[config.mk]
export PLATFORM = asap7
export DESIGN_NAME = adder_result_collector_flat
export DESIGN_NICKNAME = d
export VERILOG_FILES = /design/src/rtl/adder_pkg.sv /design/src/rtl/adder_result_collector_if.sv /design/src/rtl/adder_result_collector_sync_fifo.sv /design/src/rtl/adder_result_collector.sv /design/src/flat_wrapper.sv
export SDC_FILE = /design/constraint.sdc
export NUM_CORES = 1
export LEC_CHECK = 0
export CORE_MARGIN = 1.5
export CORE_UTILIZATION = 45
export CORNER = TC
export CTS_CLUSTER_DIAMETER = 8
export DETAILED_ROUTE_END_ITERATION = 8
export DONT_BUFFER_PORTS = 1
export PLACE_DENSITY = 0.66
export SLEW_MARGIN = 30
export SYNTH_ARGS = -nofsm -noshare
export SYNTH_HDL_FRONTEND = slang
export SYNTH_SLANG_ARGS = --single-unit
[constraint.sdc]
# times in ps, capacitances in fF
create_clock -name clk -period 321 [get_ports clk]
set_input_delay 96.3 -clock clk [delete_from_list [all_inputs] [get_ports clk]]
set_output_delay 96.3 -clock clk [all_outputs]
set_load 2 [all_outputs]
[src/rtl/adder_pkg.sv]
// Shared definitions for the fully_pipelined_adder and its downstream result collector.
package adder_pkg;

  localparam int WIDTH_DEF = 4;
  localparam int DEPTH_DEF = 4;
  localparam int PTR_W     = $clog2(DEPTH_DEF);

  typedef struct packed {
    logic                 carry;
    logic [WIDTH_DEF-1:0] sum;
  } result_t;

  // WIDTH carry-ripple stages plus the output register.
  function automatic int adder_latency(input int width);
    return width + 1;
  endfunction

  // Keeps a one-entry FIFO from collapsing to a zero-width pointer.
  function automatic int ptr_width(input int depth);
    return (depth > 1) ? $clog2(depth) : 1;
  endfunction

endpackage

[src/rtl/adder_result_collector_if.sv]
// Adder-side handshake, stall and result signals of the result collector.
interface adder_result_collector_if #(
  parameter int WIDTH = 4,
  parameter int DEPTH = 4
);
  logic                       in_valid;
  logic                       in_ready;
  logic                       adder_en;
  logic [WIDTH-1:0]           adder_s;
  logic                       adder_c;
  logic                       out_valid;
  logic                       out_ready;
  logic [WIDTH:0]             out_data;
  logic [$clog2(DEPTH+1)-1:0] count;

  modport slave (
    input  in_valid, adder_s, adder_c, out_ready,
    output in_ready, adder_en, out_valid, out_data, count
  );

  modport master (
    output in_valid, adder_s, adder_c, out_ready,
    input  in_ready, adder_en, out_valid, out_data, count
  );
endinterface

[src/rtl/adder_result_collector_sync_fifo.sv]
// Synchronous FIFO with a registered head (no fall-through); push into a full FIFO
// is accepted only when a pop happens on the same edge.
module sync_fifo
  import adder_pkg::*;
#(
  parameter int WIDTH = 5,
  parameter int DEPTH = 4
) (
  input  logic                       clk,
  input  logic                       rst,
  input  logic                       push,
  input  logic [WIDTH-1:0]           din,
  input  logic                       pop,
  output logic                       full,
  output logic                       empty,
  output logic [$clog2(DEPTH+1)-1:0] count,
  output logic [WIDTH-1:0]           dout
);

  localparam int PW = ptr_width(DEPTH);
  localparam int CW = $clog2(DEPTH + 1);

  logic [WIDTH-1:0] mem [DEPTH];
  logic [PW-1:0]    wr_ptr;
  logic [PW-1:0]    rd_ptr;
  logic             do_push;
  logic             do_pop;

  function automatic logic [PW-1:0] next_ptr(input logic [PW-1:0] p);
    return (p == PW'(DEPTH - 1)) ? '0 : p + 1'b1;
  endfunction

  assign full    = (count == CW'(DEPTH));
  assign empty   = (count == '0);
  assign do_pop  = pop && !empty;
  assign do_push = push && (!full || do_pop);

  // NOTE: storage is not reset; count and the pointers alone decide which entries are live.
  always_ff @(posedge clk) begin
    if (do_push) mem[wr_ptr] <= din;
  end

  // NOTE: non-blocking assignments let dout read the pre-edge mem/rd_ptr while they update.
  always_ff @(posedge clk or posedge rst) begin
    if (rst) begin
      wr_ptr <= '0;
      rd_ptr <= '0;
      count  <= '0;
      dout   <= '0;
    end else begin
      if (do_push) wr_ptr <= next_ptr(wr_ptr);
      if (do_pop)  rd_ptr <= next_ptr(rd_ptr);

      case ({do_push, do_pop})
        2'b10:   count <= count + 1'b1;
        2'b01:   count <= count - 1'b1;
        default: count <= count;
      endcase

      // Head register: next stored entry, or the incoming word when it becomes the head.
      if (do_pop) begin
        if (count > CW'(1))  dout <= mem[next_ptr(rd_ptr)];
        else if (do_push)    dout <= din;
      end else if (do_push && empty) begin
        dout <= din;
      end
    end
  end

endmodule

[src/rtl/adder_result_collector.sv]
// Valid-token tracking and stall control for fully_pipelined_adder, with results
// collected into a FIFO and presented on a valid/ready handshake.
module adder_result_collector
  import adder_pkg::*;
#(
  parameter int WIDTH = 4,
  parameter int DEPTH = 4
) (
  input logic                      clk,
  input logic                      rst,
  adder_result_collector_if.slave  bus
);

  localparam int LATENCY = adder_latency(WIDTH);

  logic [LATENCY-1:0]         vld;
  logic                       fifo_full;
  logic                       fifo_empty;
  logic                       push;
  logic                       pop;
  logic                       en;
  logic [WIDTH:0]             head;
  logic [$clog2(DEPTH+1)-1:0] occupancy;

  // Stall only when a real result would exit into a full FIFO that is not draining.
  // out_ready reaches adder_en combinationally.
  assign pop  = !fifo_empty && bus.out_ready;
  assign en   = !(vld[LATENCY-1] && fifo_full && !pop);
  assign push = en && vld[LATENCY-1];

  always_ff @(posedge clk or posedge rst) begin
    if (rst)     vld <= '0;
    else if (en) vld <= {vld[LATENCY-2:0], bus.in_valid};
  end

  sync_fifo #(
    .WIDTH (WIDTH + 1),
    .DEPTH (DEPTH)
  ) u_fifo (
    .clk   (clk),
    .rst   (rst),
    .push  (push),
    .din   ({bus.adder_c, bus.adder_s}),
    .pop   (pop),
    .full  (fifo_full),
    .empty (fifo_empty),
    .count (occupancy),
    .dout  (head)
  );

  assign bus.adder_en  = en;
  assign bus.in_ready  = en;
  assign bus.out_valid = !fifo_empty;
  assign bus.out_data  = head;
  assign bus.count     = occupancy;

endmodule

[src/flat_wrapper.sv]
// flat-port wrapper written by rule: the top's interface ports become plain ports
module adder_result_collector_flat import adder_pkg::*;
#(
  parameter int WIDTH = 4,
  parameter int DEPTH = 4
)
  (clk, rst, bus_in_valid, bus_adder_s, bus_adder_c, bus_out_ready, bus_in_ready, bus_adder_en, bus_out_valid, bus_out_data, bus_count);
  adder_result_collector_if #(.WIDTH(WIDTH), .DEPTH(DEPTH)) bus_i ();
  input logic clk;
  input logic rst;
  input wire logic [$bits(bus_i.in_valid)-1:0] bus_in_valid;
  input wire logic [$bits(bus_i.adder_s)-1:0] bus_adder_s;
  input wire logic [$bits(bus_i.adder_c)-1:0] bus_adder_c;
  input wire logic [$bits(bus_i.out_ready)-1:0] bus_out_ready;
  output wire logic [$bits(bus_i.in_ready)-1:0] bus_in_ready;
  output wire logic [$bits(bus_i.adder_en)-1:0] bus_adder_en;
  output wire logic [$bits(bus_i.out_valid)-1:0] bus_out_valid;
  output wire logic [$bits(bus_i.out_data)-1:0] bus_out_data;
  output wire logic [$bits(bus_i.count)-1:0] bus_count;
  assign bus_i.in_valid = bus_in_valid;
  assign bus_i.adder_s = bus_adder_s;
  assign bus_i.adder_c = bus_adder_c;
  assign bus_i.out_ready = bus_out_ready;
  assign bus_in_ready = bus_i.in_ready;
  assign bus_adder_en = bus_i.adder_en;
  assign bus_out_valid = bus_i.out_valid;
  assign bus_out_data = bus_i.out_data;
  assign bus_count = bus_i.count;
  adder_result_collector #(.WIDTH(WIDTH), .DEPTH(DEPTH)) u_core (.clk(clk), .rst(rst), .bus(bus_i));
endmodule
# Word-level counts from Yosys, hierarchy flattened
# Memory sizes are Yosys's and may differ from the RTL's.
# Index checks and enable logic that the tools add are counted.
# Widths: inputs -> output; s select.
[word_totals] out_inout_bits=11 word_cells=42 n_memories=1 regBits=17 input_bits=9 ram_bits=20
[classes] n_eq_ne=6 add_sub_neg=4 muxes=9 reduce_logical=16 order_cmp=1
[memory_table] name="u_core.u_fifo.mem" words=4 word_bits=5 rd=1 rd_clocked_by_memory_dff=0 write_ports=1 line_no="adder_result_collector_sync_fifo.sv:23" source="logic [WIDTH-1:0] mem [DEPTH];"
[op_table] cell="$mux 5" n=4
[op_table] cell="$logic_and 1x1->1" n=7
[op_table] cell="$eq 2x2->1 const B" n=3
[op_table] cell="$pmux 3 s2" n=1
[op_table] cell="$add 2x1->2 const B" n=2
[op_table] cell="$logic_not 1->1" n=4
[op_table] cell="$mux 2" n=2
[op_table] cell="$reduce_bool 2->1" n=2
[op_table] cell="$add 3x1->3 const B" n=1
[op_table] cell="$eq 3x3->1 const B" n=1
[op_table] cell="$gt 3x1->1 const B" n=1
[op_table] cell="$logic_not 3->1" n=1
[op_table] cell="$ne 3x2->1 const B" n=1
[op_table] cell="$sub 3x1->3 const B" n=1
[op_table] cell="$eq 2x1->1 const B" n=1
[op_table] cell="$mux 1" n=2
[op_table] cell="$reduce_and 2->1" n=1
[op_table] cell="$logic_or 1x1->1" n=1

# Logic depth before layout (Yosys ltp)
# Gate-level depths: netlist of the first run.
[logic_depth] ltp_word=11 depth_mapped=6 depth_no_buf=4

# Modules after synthesis
# Synthesis of the first run repeated with hierarchy kept, for this count alone.
[hier_totals] cells_unflattened=214 area_unflattened_um2=28.766
[by_module_without_submodules] module="sync_fifo" seq_area_each_um2=10.381 area_per_inst_um2=24.946 n_inst=1 cells_each=188
[by_module_without_submodules] module="adder_result_collector" seq_area_each_um2=1.895 area_per_inst_um2=3.820 n_inst=1 cells_each=26

# Least setup slack after synthesis of the first run
# OpenSTA, ideal clock, no wires.
[synth_timing] path_type="input -> output" from="input port bus_out_ready" to="output port bus_in_ready" slack_ps=0.9 n_path_buf=2 cell_stages=5 arrival_time_ps=223.8 t_required_ps=224.7 cell_sequence="BUFx2 NOR2x1 AND3x4 INVx2 BUFx2"
[synth_via] elab_chain_cells=4
[synth_lines] item="start, declared" line_no="flat_wrapper.sv:14" source="input wire logic [$bits(bus_i.out_ready)-1:0] bus_out_ready;"
[synth_lines] item="$logic_and 1x1->1" line_no="adder_result_collector.sv:27" source="assign pop = !fifo_empty && bus.out_ready;"
[synth_lines] item="$logic_not 1->1" line_no="adder_result_collector.sv:28" source="assign en = !(vld[LATENCY-1] && fifo_full && !pop);"
[synth_lines] item="$logic_and 1x1->1" line_no="adder_result_collector.sv:28"
[synth_lines] item="$logic_not 1->1" line_no="adder_result_collector.sv:28"
[synth_lines] item="end, declared" line_no="flat_wrapper.sv:15" source="output wire logic [$bits(bus_i.in_ready)-1:0] bus_in_ready;"
# Every way passes these cells.

# Worst setup path after layout of the first run
[layout_timing] from="register u_core.u_fifo.count[0]" to="output port bus_adder_en"
[layout_via] elab_chain_cells=6 word_cells_on_any_way=8 classes_between="eq/ne (1); reduce/logical (7)"
[layout_lines] item="start, declared" line_no="adder_result_collector_sync_fifo.sv:16" source="output logic [$clog2(DEPTH+1)-1:0] count,"
[layout_lines] item="start signal, assigned" line_no="adder_result_collector_sync_fifo.sv:55" source="2'b10: count <= count + 1'b1;"
[layout_lines] item="start signal, assigned" line_no="adder_result_collector_sync_fifo.sv:56" source="2'b01: count <= count - 1'b1;"
[layout_lines] item="start signal, assigned" line_no="adder_result_collector_sync_fifo.sv:57" source="default: count <= count;"
[layout_lines] item="$logic_not 3->1" line_no="adder_result_collector_sync_fifo.sv:34" source="assign empty = (count == '0);"
[layout_lines] item="$logic_not 1->1" line_no="adder_result_collector.sv:27"
[layout_lines] item="$logic_and 1x1->1" line_no="adder_result_collector.sv:27"
[layout_lines] item="$logic_not 1->1" line_no="adder_result_collector.sv:28"
[layout_lines] item="$logic_and 1x1->1 (*)" line_no="adder_result_collector.sv:28"
[layout_lines] item="$logic_not 1->1 (*)" line_no="adder_result_collector.sv:28"
[layout_lines] item="end, declared" line_no="flat_wrapper.sv:16" source="output wire logic [$bits(bus_i.adder_en)-1:0] bus_adder_en;"
# Mark *: on every way between the ends. The rest lies on a longest branch, timed or not.

==> results of run 1 <==
==> worst paths after layout <==
path,depth (start not counted),start,slack [ps],to
worst max register to register,5,u_core.u_fifo.count[2]$_DFFE_PP0P_,68,u_core.u_fifo.mem[0][1]$_DFFE_PP_
worst max-delay path,3,u_core.u_fifo.count[0]$_DFFE_PP0P_,15,bus_adder_en
worst min-delay path,2,bus_adder_c,39,u_core.u_fifo.dout[4]$_DFFE_PP0P_
max in group asynchronous,1,rst,236,u_core.u_fifo.dout[0]$_DFFE_PP0P_
worst min register to register,1,u_core.vld[3]$_DFFE_PP0N_,54,u_core.vld[4]$_DFFE_PP0N_
min in group asynchronous,1,rst,54,u_core.u_fifo.dout[1]$_DFFE_PP0P_
==> through the flow <==
stage               setup slack, ps  cell area (um2)  util, %
floorplan                    0.9155            29.31        -
global placement              57.43            30.21    48.60
detailed placement            55.24            30.21    48.60
CTS                           7.065            31.17    50.15
global route                  4.273            31.19    50.18
finish                        15.22            31.19    50.18
==> registers in the layout, summed over array words and instances, names as in the netlist <==
signal	count
u_core.u_fifo.count	3
u_core.u_fifo.dout	5
u_core.u_fifo.mem	20
u_core.u_fifo.rd_ptr	2
u_core.u_fifo.wr_ptr	2
u_core.vld	5
==> cells in the mapped netlist <==
master	instances	area share, %
BUFx3	2	0.61
DFFASRHQNx1	17	23
XNOR2x2	3	1.7
BUFx6f	4	2.0
NAND2x1	19	5.8
AO21x1	13	4.0
BUFx5	1	0.41
OAI22x1	5	2.5
BUFx2	6	1.5
INVx1	25	3.8
OA211x2	7	2.9
OR3x1	10	3.1
AND4x1	1	0.36
AO211x2	1	0.82
OA21x2	11	3.9
AND3x4	1	0.71
OAI21x1	6	2.4
AOI211x1	5	3.1
DFFHQNx1	20	20
INVx2	1	0.20
AND2x2	8	2.4
TIEHIx1	1	0.15
AND2x4	2	1.0
XOR2x2	2	1.1
AO21x2	5	1.8
OR2x2	1	0.31
NOR2x1	2	0.61
OA22x2	1	0.51
AOI21x1	14	5.7
AND3x1	10	3.1
NAND2x2	1	0.51
==> worst register-to-register path, stage delays in order, from the launching register on <==
cell         delay, ps
DFFASRHQNx1         72
BUFx3               35
OR2x2               28
OA211x2             54
NAND2x2             30
AO21x2              27
==> logic make-up after synthesis <==
logic type | after synthesis
compound gates | 68
simple gates | 55
buf+inv | 39
flops | 37
xor+xnor | 5
other cells | 1
==> metal layers <==
metal	vias to the layer above	routed length, um	share of wire, %	track usage [%]
M1	699	-	-	-
M2	964	196	42	11.37
M3	82	218	47	9.013
M4	17	37	7.9	1.938
M5	0	13	2.8	1.290
M6	0	0	0	0
M7	-	0	0	0
==> layout make-up <==
class                   instances  area (um2)
well taps                      58       1.691
clock buffers                   6      0.5686
flip-flops and latches         37       12.28
clock inverters                 2      0.3937
multi-input cells             128       13.82
inverters                      26       1.166
fillers                       329       30.97
tie cells                      17      0.7436
repair buffers                  6      0.5249
==> power groups by stage <==
stage / Combinational [W] / Clock, W / Sequential [W]
finish: 0.000345 / 0.0000821 / 0.000278
global route: 0.000363 / 0.0000882 / 0.000283
CTS: 0.000346 / 0.0000833 / 0.000279
floorplan: 0.000337 / 0 / 0.000281
global placement: 0.000344 / 0 / 0.000284
detailed placement: 0.000345 / 0 / 0.000285
==> timing repair <==
item                                   CTS  global route
setup endpoints to repair                0             2
endpoints found under the hold margin    0             0
resized for setup                        0             1
==> results.sh, run 1 <==
export IMPL_status="finished clean"
export IMPL_start_util_pct=46.02
export IMPL_io_buffers=0
export IMPL_final_common_cell="INVx1"
export IMPL_core_region_area_um2=62.15
export IMPL_cts_htree_levels=2
export IMPL_pwr_share_seq_pct=39.5
export IMPL_cts_made_buffers=5
export IMPL_share_comb_of_total_power_pct=48.9
export IMPL_grt_pass1_wl_um=756
export IMPL_dp_cells=272
export IMPL_max_stage_delay_ps=67
export IMPL_syn_area_per_cell_um2=0.1395
export IMPL_worst_path_buf_inv=1
export IMPL_clk_latency_ps=55
export IMPL_cts_buffer_depth=2
export IMPL_clock_skew_ps=6.745
export IMPL_finalSetupViolCount=0
export IMPL_switchingPower_w=0.0002769
export IMPL_rsz0062_at_grt="false"
export IMPL_clockRootBuffer="BUFx2"
export IMPL_cp_start_kind="flip-flop"
export IMPL_post_drt_wl_per_cell_um=1.664
export IMPL_synth_compound_area_share_pct=27.62
export IMPL_synth_simple_gate_area_share_pct=17.89
export IMPL_area_delta_synth_final_pct=9.021
export IMPL_holdCritPathClass="in -> reg"
export IMPL_drive_gt1_share_pct=26.58
export IMPL_final_cells=280
export IMPL_gp_congestion=0.5595
export IMPL_synth_cell_types=31
export IMPL_synth_fa_ha_area_share_pct=0
export IMPL_crit_required_ps=225
export IMPL_path_clk_slew_ps=41
export IMPL_yosys_register_bits=37
export IMPL_grt_pass1_vias=1535
export IMPL_vias_per_cell=6.293
export IMPL_drt_wl_total_um=466
export IMPL_syn_area_um2=28.61
export IMPL_hpwl_um=348.8
export IMPL_ys_warn_count=1
export IMPL_final_setup_tns_ps=0
export IMPL_diodes=0
export IMPL_vias=1762
export IMPL_cp_slowest_cell="DFFASRHQNx1"
export IMPL_drc=0
export IMPL_crit_path_end_kind="primary output"
export IMPL_tightest_slew_ps=149.1
export IMPL_cts_sink_count=37
export IMPL_period_needed_ps=305.8
export IMPL_synth_comb_area_leader="compound AO/OA/AOI/OAI gates"
export IMPL_hold_viol=0
export IMPL_p_leak_nw=20.85
export IMPL_grt_overflow=0
export IMPL_initialDrtViolationCount=58
export IMPL_post_cts_repair_setup_buffers=0
export IMPL_synth_yosys_seq_area_share_pct=42.92
export IMPL_max_slew_margin_pct=53.40
export IMPL_switching_share_pct=39.27
export IMPL_finalCritPeriodShare_pct=95.26
export IMPL_nNetsFinal=230
export IMPL_synth_xor_area_share_pct=2.803
export IMPL_grt_use_total_pct=4.843
export IMPL_die_x_um=10.97
export IMPL_arrival_ps=209
export IMPL_p_int_w=0.0004282
export IMPL_dieArea_um2=120.4
export IMPL_drt_pass1_iter_count=2
export IMPL_total_power_w=0.0007050
export IMPL_boundaryPins=20
export IMPL_pwr_share_clk_pct=11.6
export IMPL_cap_violations=0
export IMPL_ir_worst_vdd_mv=5.202
export IMPL_critPathMaxFanout=6
export IMPL_fmax_mhz=3270
export IMPL_finalMaxSlewViolations=0
export IMPL_critPathKind="reg -> out"
export IMPL_die_y_um=10.97
export IMPL_grt_max_degree=22
export IMPL_whs_ps=39.19
export IMPL_netlist_instances=205
export IMPL_cts_tree="built"
export IMPL_crit_family="flip-flops"
export IMPL_hold_buffers=0
export IMPL_rows=29
export IMPL_cp_cell_sequence="AND2x2 > AND3x4 > INVx2"
export IMPL_antenna_left=0
export IMPL_power_density_nw_per_um2=22610
export IMPL_final_cell_mix="24 x INVx1, 20 x DFFHQNx1, 19 x NAND2x1"
No activity file was read; power rests on OpenSTA's default activity.
==> run 2: changes to the inputs <==
--- a/config.mk
+++ b/config.mk
@@ -5,13 +5,15 @@
 export SDC_FILE = /design/constraint.sdc
 export NUM_CORES = 1
 export LEC_CHECK = 0
+export CORE_ASPECT_RATIO = 1.5
 export CORE_MARGIN = 1.5
 export CORE_UTILIZATION = 45
 export CORNER = TC
 export CTS_CLUSTER_DIAMETER = 8
 export DETAILED_ROUTE_END_ITERATION = 8
 export DONT_BUFFER_PORTS = 1
-export PLACE_DENSITY = 0.66
+export PLACE_DENSITY = 0.6
+export SETUP_SLACK_MARGIN = 30.0
 export SLEW_MARGIN = 30
 export SYNTH_ARGS = -nofsm -noshare
 export SYNTH_HDL_FRONTEND = slang
==> run 2 against run 1 <==
Effect of this change:
- power is 11% higher
- die area is 0.80% higher
- sequential share of layout area is 2.6 points lower
- routed wire length is 18% higher
- register-to-register slack worse by 26 ps
- clock skew is 1.0 ps lower
- via count is 4.3% higher
- combinational power is 15% higher
- clock-buffer cell count is 1 higher
- largest cell class unchanged
- largest power group unchanged
- highest routed layer unchanged
==> results.sh, run 2 (same netlist as run 1, synthesis figures left out) <==
export IMPL_initialDrtViolationCount=41
export IMPL_drt_wl_total_um=550
export IMPL_grt_pass1_vias=1790
export IMPL_worst_path_buf_inv=1
export IMPL_cts_made_buffers=5
export IMPL_wl_m2_um=178
export IMPL_drt_pass1_iter_count=4
export IMPL_r2r_slack_ps=42
export IMPL_hold_buffers=0
export IMPL_cp_slowest_cell="DFFASRHQNx1"
export IMPL_path_clk_slew_ps=38
export IMPL_finalSetupViolCount=0
export IMPL_cts_sink_count=37
export IMPL_die_y_um=12.76
export IMPL_cts_buffer_depth=2
export IMPL_nNetsFinal=245
export IMPL_fin_area_um2=33.39
export IMPL_clock_skew_ps=5.741
export IMPL_hpwl_um=413.9
export IMPL_place_ws_ps=66.21
export IMPL_clockRootBuffer="BUFx2"
export IMPL_clk_latency_ps=53
export IMPL_cp_start_kind="flip-flop"
export IMPL_io_buffers=0
export IMPL_grt_overflow=0
export IMPL_regMostFlops="u_core.u_fifo.mem"
export IMPL_ir_worst_vdd_mv=4.810
export IMPL_final_common_cell="INVx1"
export IMPL_fmax_mhz=3401
export IMPL_cp_cell_sequence="AND2x4 > AND3x4 > INVx5"
export IMPL_rr_worst_depth=7
export IMPL_gp_congestion=0.5633
export IMPL_cts_tree="built"
export IMPL_wl_m3_um=328
export IMPL_grt_max_degree=22
export IMPL_drive_gt1_share_pct=32.91
export IMPL_grt_use_total_pct=5.643
export IMPL_route_m4_wl_um=28
export IMPL_max_stage_delay_ps=73
export IMPL_critPathMaxFanout=6
export IMPL_r2r_end="u_core.u_fifo.dout[0]$_DFFE_PP0P_"
export IMPL_hold_viol=0
export IMPL_fin_ws_ps=27.01
export IMPL_core_region_area_um2=61.24
export IMPL_boundaryPins=20
export IMPL_crit_family="flip-flops"
export IMPL_holdCritPathClass="in -> reg"
export IMPL_vias_per_cell=5.984
export IMPL_post_drt_wl_per_cell_um=1.792
export IMPL_start_util_pct=46.71
export IMPL_die_x_um=9.509
export IMPL_p_leak_nw=24.00
export IMPL_rsz0062_at_grt="true"
export IMPL_finalMaxSlewViolations=0
export IMPL_top_regs="u_core.u_fifo.mem x20, u_core.u_fifo.dout x5, u_core.vld x5"
export IMPL_max_slew_margin_pct=53.46
export IMPL_antenna_left=0
export IMPL_cts_htree_levels=2
export IMPL_holdPathStages=2
export IMPL_final_cell_mix="22 x INVx1, 20 x DFFHQNx1, 19 x NAND2x1, 19 x BUFx3"
export IMPL_critPathKind="reg -> out"
export IMPL_power_density_nw_per_um2=23460
export IMPL_dieArea_um2=121.4
export IMPL_largest_reg_flops=20
export IMPL_status="finished clean"
export IMPL_finalCritPeriodShare_pct=91.59
export IMPL_area_delta_synth_final_pct=16.72
export IMPL_min_delay_start="bus_adder_c"
export IMPL_drc=0
export IMPL_rows=35
export IMPL_tightest_slew_ps=148.9
export IMPL_final_setup_tns_ps=0
export IMPL_r2r_start="u_core.u_fifo.count[1]$_DFFE_PP0P_"
export IMPL_crit_required_ps=225
export IMPL_arrival_ps=198
export IMPL_diodes=0
export IMPL_vias=1837
export IMPL_grt_pass1_wl_um=855
export IMPL_post_dp_cell_area_um2=30.66
export IMPL_hold_end="u_core.u_fifo.dout[4]$_DFFE_PP0P_"
export IMPL_cap_violations=0
export IMPL_crit_path_end_kind="primary output"
export IMPL_period_needed_ps=294.0
## run 2: cell count changes in the layout (fill, tap and decap cells not counted), sizes merged
cell and delta:
CKINVDC -1, BUF +16
## run 2: stage by stage
stage	total power (W)	std cells	utilization [%]	hold WS [ps]
final	0.0007834	307	54.52	40.72
after global routing	0.0008097	307	54.52	38.53
after CTS	0.0007681	300	53.48	39.60
after detailed placement	0.0006385	284	50.07	57.12
after global placement	0.0006308	284	50.07	56.41
after floorplan	0.0006185	221	-	53.18
## run 2: repair_timing
| action | 4_1_cts | 5_1_grt |
|---|---|---|
| endpoints found under the setup margin | 3 | 10 |
| setup buffers | 8 | 7 |
| gates resized for setup | 9 | 2 |
| pin swaps | 1 | 4 |
## run 2: worst max path at each step
stage / from / to / cells after the start
after floorplan: bus_out_ready / bus_in_ready / 5
after global placement: bus_out_ready / bus_in_ready / 3
final: u_core.u_fifo.count[1]$_DFFE_PP0P_ / bus_in_ready / 3
after global routing: u_core.u_fifo.count[1]$_DFFE_PP0P_ / bus_in_ready / 3
after CTS: u_core.u_fifo.count[1]$_DFFE_PP0P_ / bus_in_ready / 3
after detailed placement: bus_out_ready / bus_in_ready / 3
## run 2: power by group
group,switching (W),total (W),internal [W]
logic,0.000205,0.000397,0.000192
registers,0.0000430,0.000282,0.000239
clock network,0.0000464,0.000105,0.0000584
total,0.000295,0.000783,0.000489
## run 2: metal layers
metal,GRT usage [%],part of all wire [%]
M4,1.802,5.1
M6,0,0
M3,13.89,60
M5,1.559,2.5
M7,0,0
M2,9.679,32
## run 2: final cells by class
| type | count | area [um2] |
|---|---|---|
| clock buffer | 7 | 0.9769 |
| clock inverter | 1 | 0.07290 |
| fill | 327 | 27.85 |
| inverter | 26 | 1.268 |
| multi-input combinational | 128 | 14.06 |
| sequential | 37 | 12.28 |
| tap | 70 | 2.041 |
| tie | 17 | 0.7436 |
| timing repair buffer | 21 | 1.954 |
==> run 3: changes to the inputs <==
--- a/config.mk
+++ b/config.mk
@@ -13,7 +13,6 @@
 export DETAILED_ROUTE_END_ITERATION = 8
 export DONT_BUFFER_PORTS = 1
 export PLACE_DENSITY = 0.6
-export SETUP_SLACK_MARGIN = 30.0
 export SLEW_MARGIN = 30
 export SYNTH_ARGS = -nofsm -noshare
 export SYNTH_HDL_FRONTEND = slang
==> run 3 against run 2 <==
Effect of this change:
- register-to-register slack gained 30 ps
- fmax shrank 4.3%
- sequential share of layout area grew 2.4 points
- routed wire length shrank 5.6%
- critical path type unchanged
- worst setup slack lost 13 ps
- non-clock buffer count shrank 14
- sequential power shrank 1%
- via count shrank 0.33%
==> results.sh, run 3 (same netlist as run 1, synthesis figures left out) <==
export IMPL_fmax_mhz=3256
export IMPL_max_slew_margin_pct=52.82
export IMPL_diodes=0
export IMPL_pwr_share_seq_pct=39.1
export IMPL_clockRootBuffer="BUFx2"
export IMPL_die_y_um=12.76
export IMPL_die_x_um=9.509
export IMPL_p_leak_nw=20.86
export IMPL_antenna_left=0
export IMPL_grt_use_total_pct=5.499
export IMPL_vias=1831
export IMPL_tightest_slew_ps=151.0
export IMPL_cp_start_kind="flip-flop"
export IMPL_cts_tree="built"
export IMPL_finalSetupViolCount=0
export IMPL_path_clk_slew_ps=38
export IMPL_crit_path_end_kind="primary output"
export IMPL_critPathMaxFanout=6
export IMPL_vias_per_cell=6.249
export IMPL_initialDrtViolationCount=17
export IMPL_grt_overflow=0
export IMPL_core_region_area_um2=61.24
export IMPL_switchingPower_w=0.0002828
export IMPL_worst_path_buf_inv=2
export IMPL_grt_max_degree=22
export IMPL_start_util_pct=46.71
export IMPL_status="finished clean"
export IMPL_clk_latency_ps=54
export IMPL_final_setup_tns_ps=0
export IMPL_rsz0062_at_grt="false"
export IMPL_boundaryPins=20
export IMPL_io_buffers=0
export IMPL_holdCritPathClass="in -> reg"
export IMPL_p_int_w=0.0004292
export IMPL_cts_buffer_depth=2
export IMPL_cts_made_buffers=5
export IMPL_cap_violations=0
export IMPL_postCtsResizedCells=0
export IMPL_final_cell_mix="25 x INVx1, 20 x DFFHQNx1, 19 x NAND2x1"
export IMPL_critPathKind="reg -> out"
export IMPL_drc=0
export IMPL_finalCritPeriodShare_pct=95.69
export IMPL_rows=35
export IMPL_place_ws_ps=56.58
export IMPL_drive_gt1_share_pct=26.46
export IMPL_power_density_nw_per_um2=22700
export IMPL_cts_sink_count=37
export IMPL_post_drt_wl_per_cell_um=1.771
export IMPL_gp_congestion=0.5641
export IMPL_hold_viol=0
export IMPL_max_stage_delay_ps=67
export IMPL_area_delta_synth_final_pct=9.633
export IMPL_cp_slowest_cell="DFFASRHQNx1"
export IMPL_switching_share_pct=39.72
export IMPL_hpwl_um=406.2
export IMPL_final_common_cell="INVx1"
export IMPL_finalMaxSlewViolations=0
export IMPL_drt_pass1_iter_count=2
export IMPL_top_regs="u_core.u_fifo.mem x20, u_core.u_fifo.dout x5, u_core.vld x5"
export IMPL_crit_family="flip-flops"
export IMPL_total_power_w=0.0007120
export IMPL_regMostFlops="u_core.u_fifo.mem"
export IMPL_cp_cell_sequence="INVx1 > AND3x4 > INVx2"
export IMPL_fin_ws_ps=13.84
export IMPL_ir_worst_vdd_mv=3.491
export IMPL_grt_pass1_wl_um=849
export IMPL_hold_buffers=0
export IMPL_crit_required_ps=225
export IMPL_share_comb_of_total_power_pct=49.8
export IMPL_drt_wl_total_um=519
export IMPL_nNetsFinal=231
export IMPL_grt_pass1_vias=1777
export IMPL_cts_htree_levels=2
export IMPL_period_needed_ps=307.2
export IMPL_dieArea_um2=121.4
export IMPL_clock_skew_ps=5.163
export IMPL_pwr_share_clk_pct=11.1
export IMPL_arrival_ps=211
export IMPL_largest_reg_flops=20
[run 3: worst paths after layout]
| path | from | to | slack (ps) | depth (start not counted) |
|---|---|---|---|---|
| worst max register to register | u_core.vld[4]$_DFFE_PP0N_ | u_core.u_fifo.mem[2][3]$_DFFE_PP_ | 72 | 5 |
| min in group asynchronous | rst | u_core.u_fifo.dout[1]$_DFFE_PP0P_ | 54 | 1 |
| worst min register to register | u_core.u_fifo.dout[0]$_DFFE_PP0P_ | u_core.u_fifo.dout[0]$_DFFE_PP0P_ | 55 | 1 |
| worst max-delay path | u_core.u_fifo.count[2]$_DFFE_PP0P_ | bus_adder_en | 14 | 3 |
| worst min-delay path | bus_adder_s[0] | u_core.u_fifo.mem[2][0]$_DFFE_PP_ | 41 | 1 |
| max in group asynchronous | rst | u_core.u_fifo.wr_ptr[1]$_DFFE_PP0P_ | 235 | 1 |
[run 3: power by group through the flow]
stage                     registers, W  clock network [W]  logic [W]
after floorplan               0.000281                  0   0.000337
after detailed placement      0.000287                  0   0.000350
after global routing          0.000283          0.0000848   0.000373
after CTS                     0.000279          0.0000805   0.000356
final                         0.000278          0.0000792   0.000355
after global placement        0.000286                  0   0.000344
[run 3: worst register-to-register path: cells and delay by family (launching register included)]
kind            cells  stage delay [ps]
simple gates        1               39
compound gates      2               75
flops               1               70
buf+inv             2               53
[run 3: cell type report]
class,instances,area (um2)
clock buffers,6,0.5686
fillers,330,29.87
repair buffers,7,0.6124
flip-flops and latches,37,12.28
multi-input cells,128,13.82
inverters,26,1.152
clock inverters,2,0.1458
tie cells,17,0.7436
well taps,70,2.041
[run 3: layer usage]
| metal | up-vias | wire length (um) | track usage (%) |
|---|---|---|---|
| M1 | 701 | - | - |
| M2 | 1044 | 169 | 9.762 |
| M3 | 70 | 297 | 12.69 |
| M4 | 16 | 37 | 2.380 |
| M5 | 0 | 14 | 1.694 |
| M6 | 0 | 0 | 0 |
| M7 | - | 0 | 0 |
[run 3: through the flow]
stage,std cells,util (%),cell area (um2),hold slack (ps)
finish,293,51.21,31.36,41.06
global route,293,51.21,31.36,36.36
CTS,293,51.21,31.36,39.48
detailed placement,284,49.90,30.56,54.81
global placement,284,49.90,30.56,56.31
floorplan,221,-,29.31,53.22
[run 3: what timing repair did]
action	in CTS	in global routing
setup endpoints to repair	2	0
setup buffers	1	0
endpoints found under the hold margin	0	0
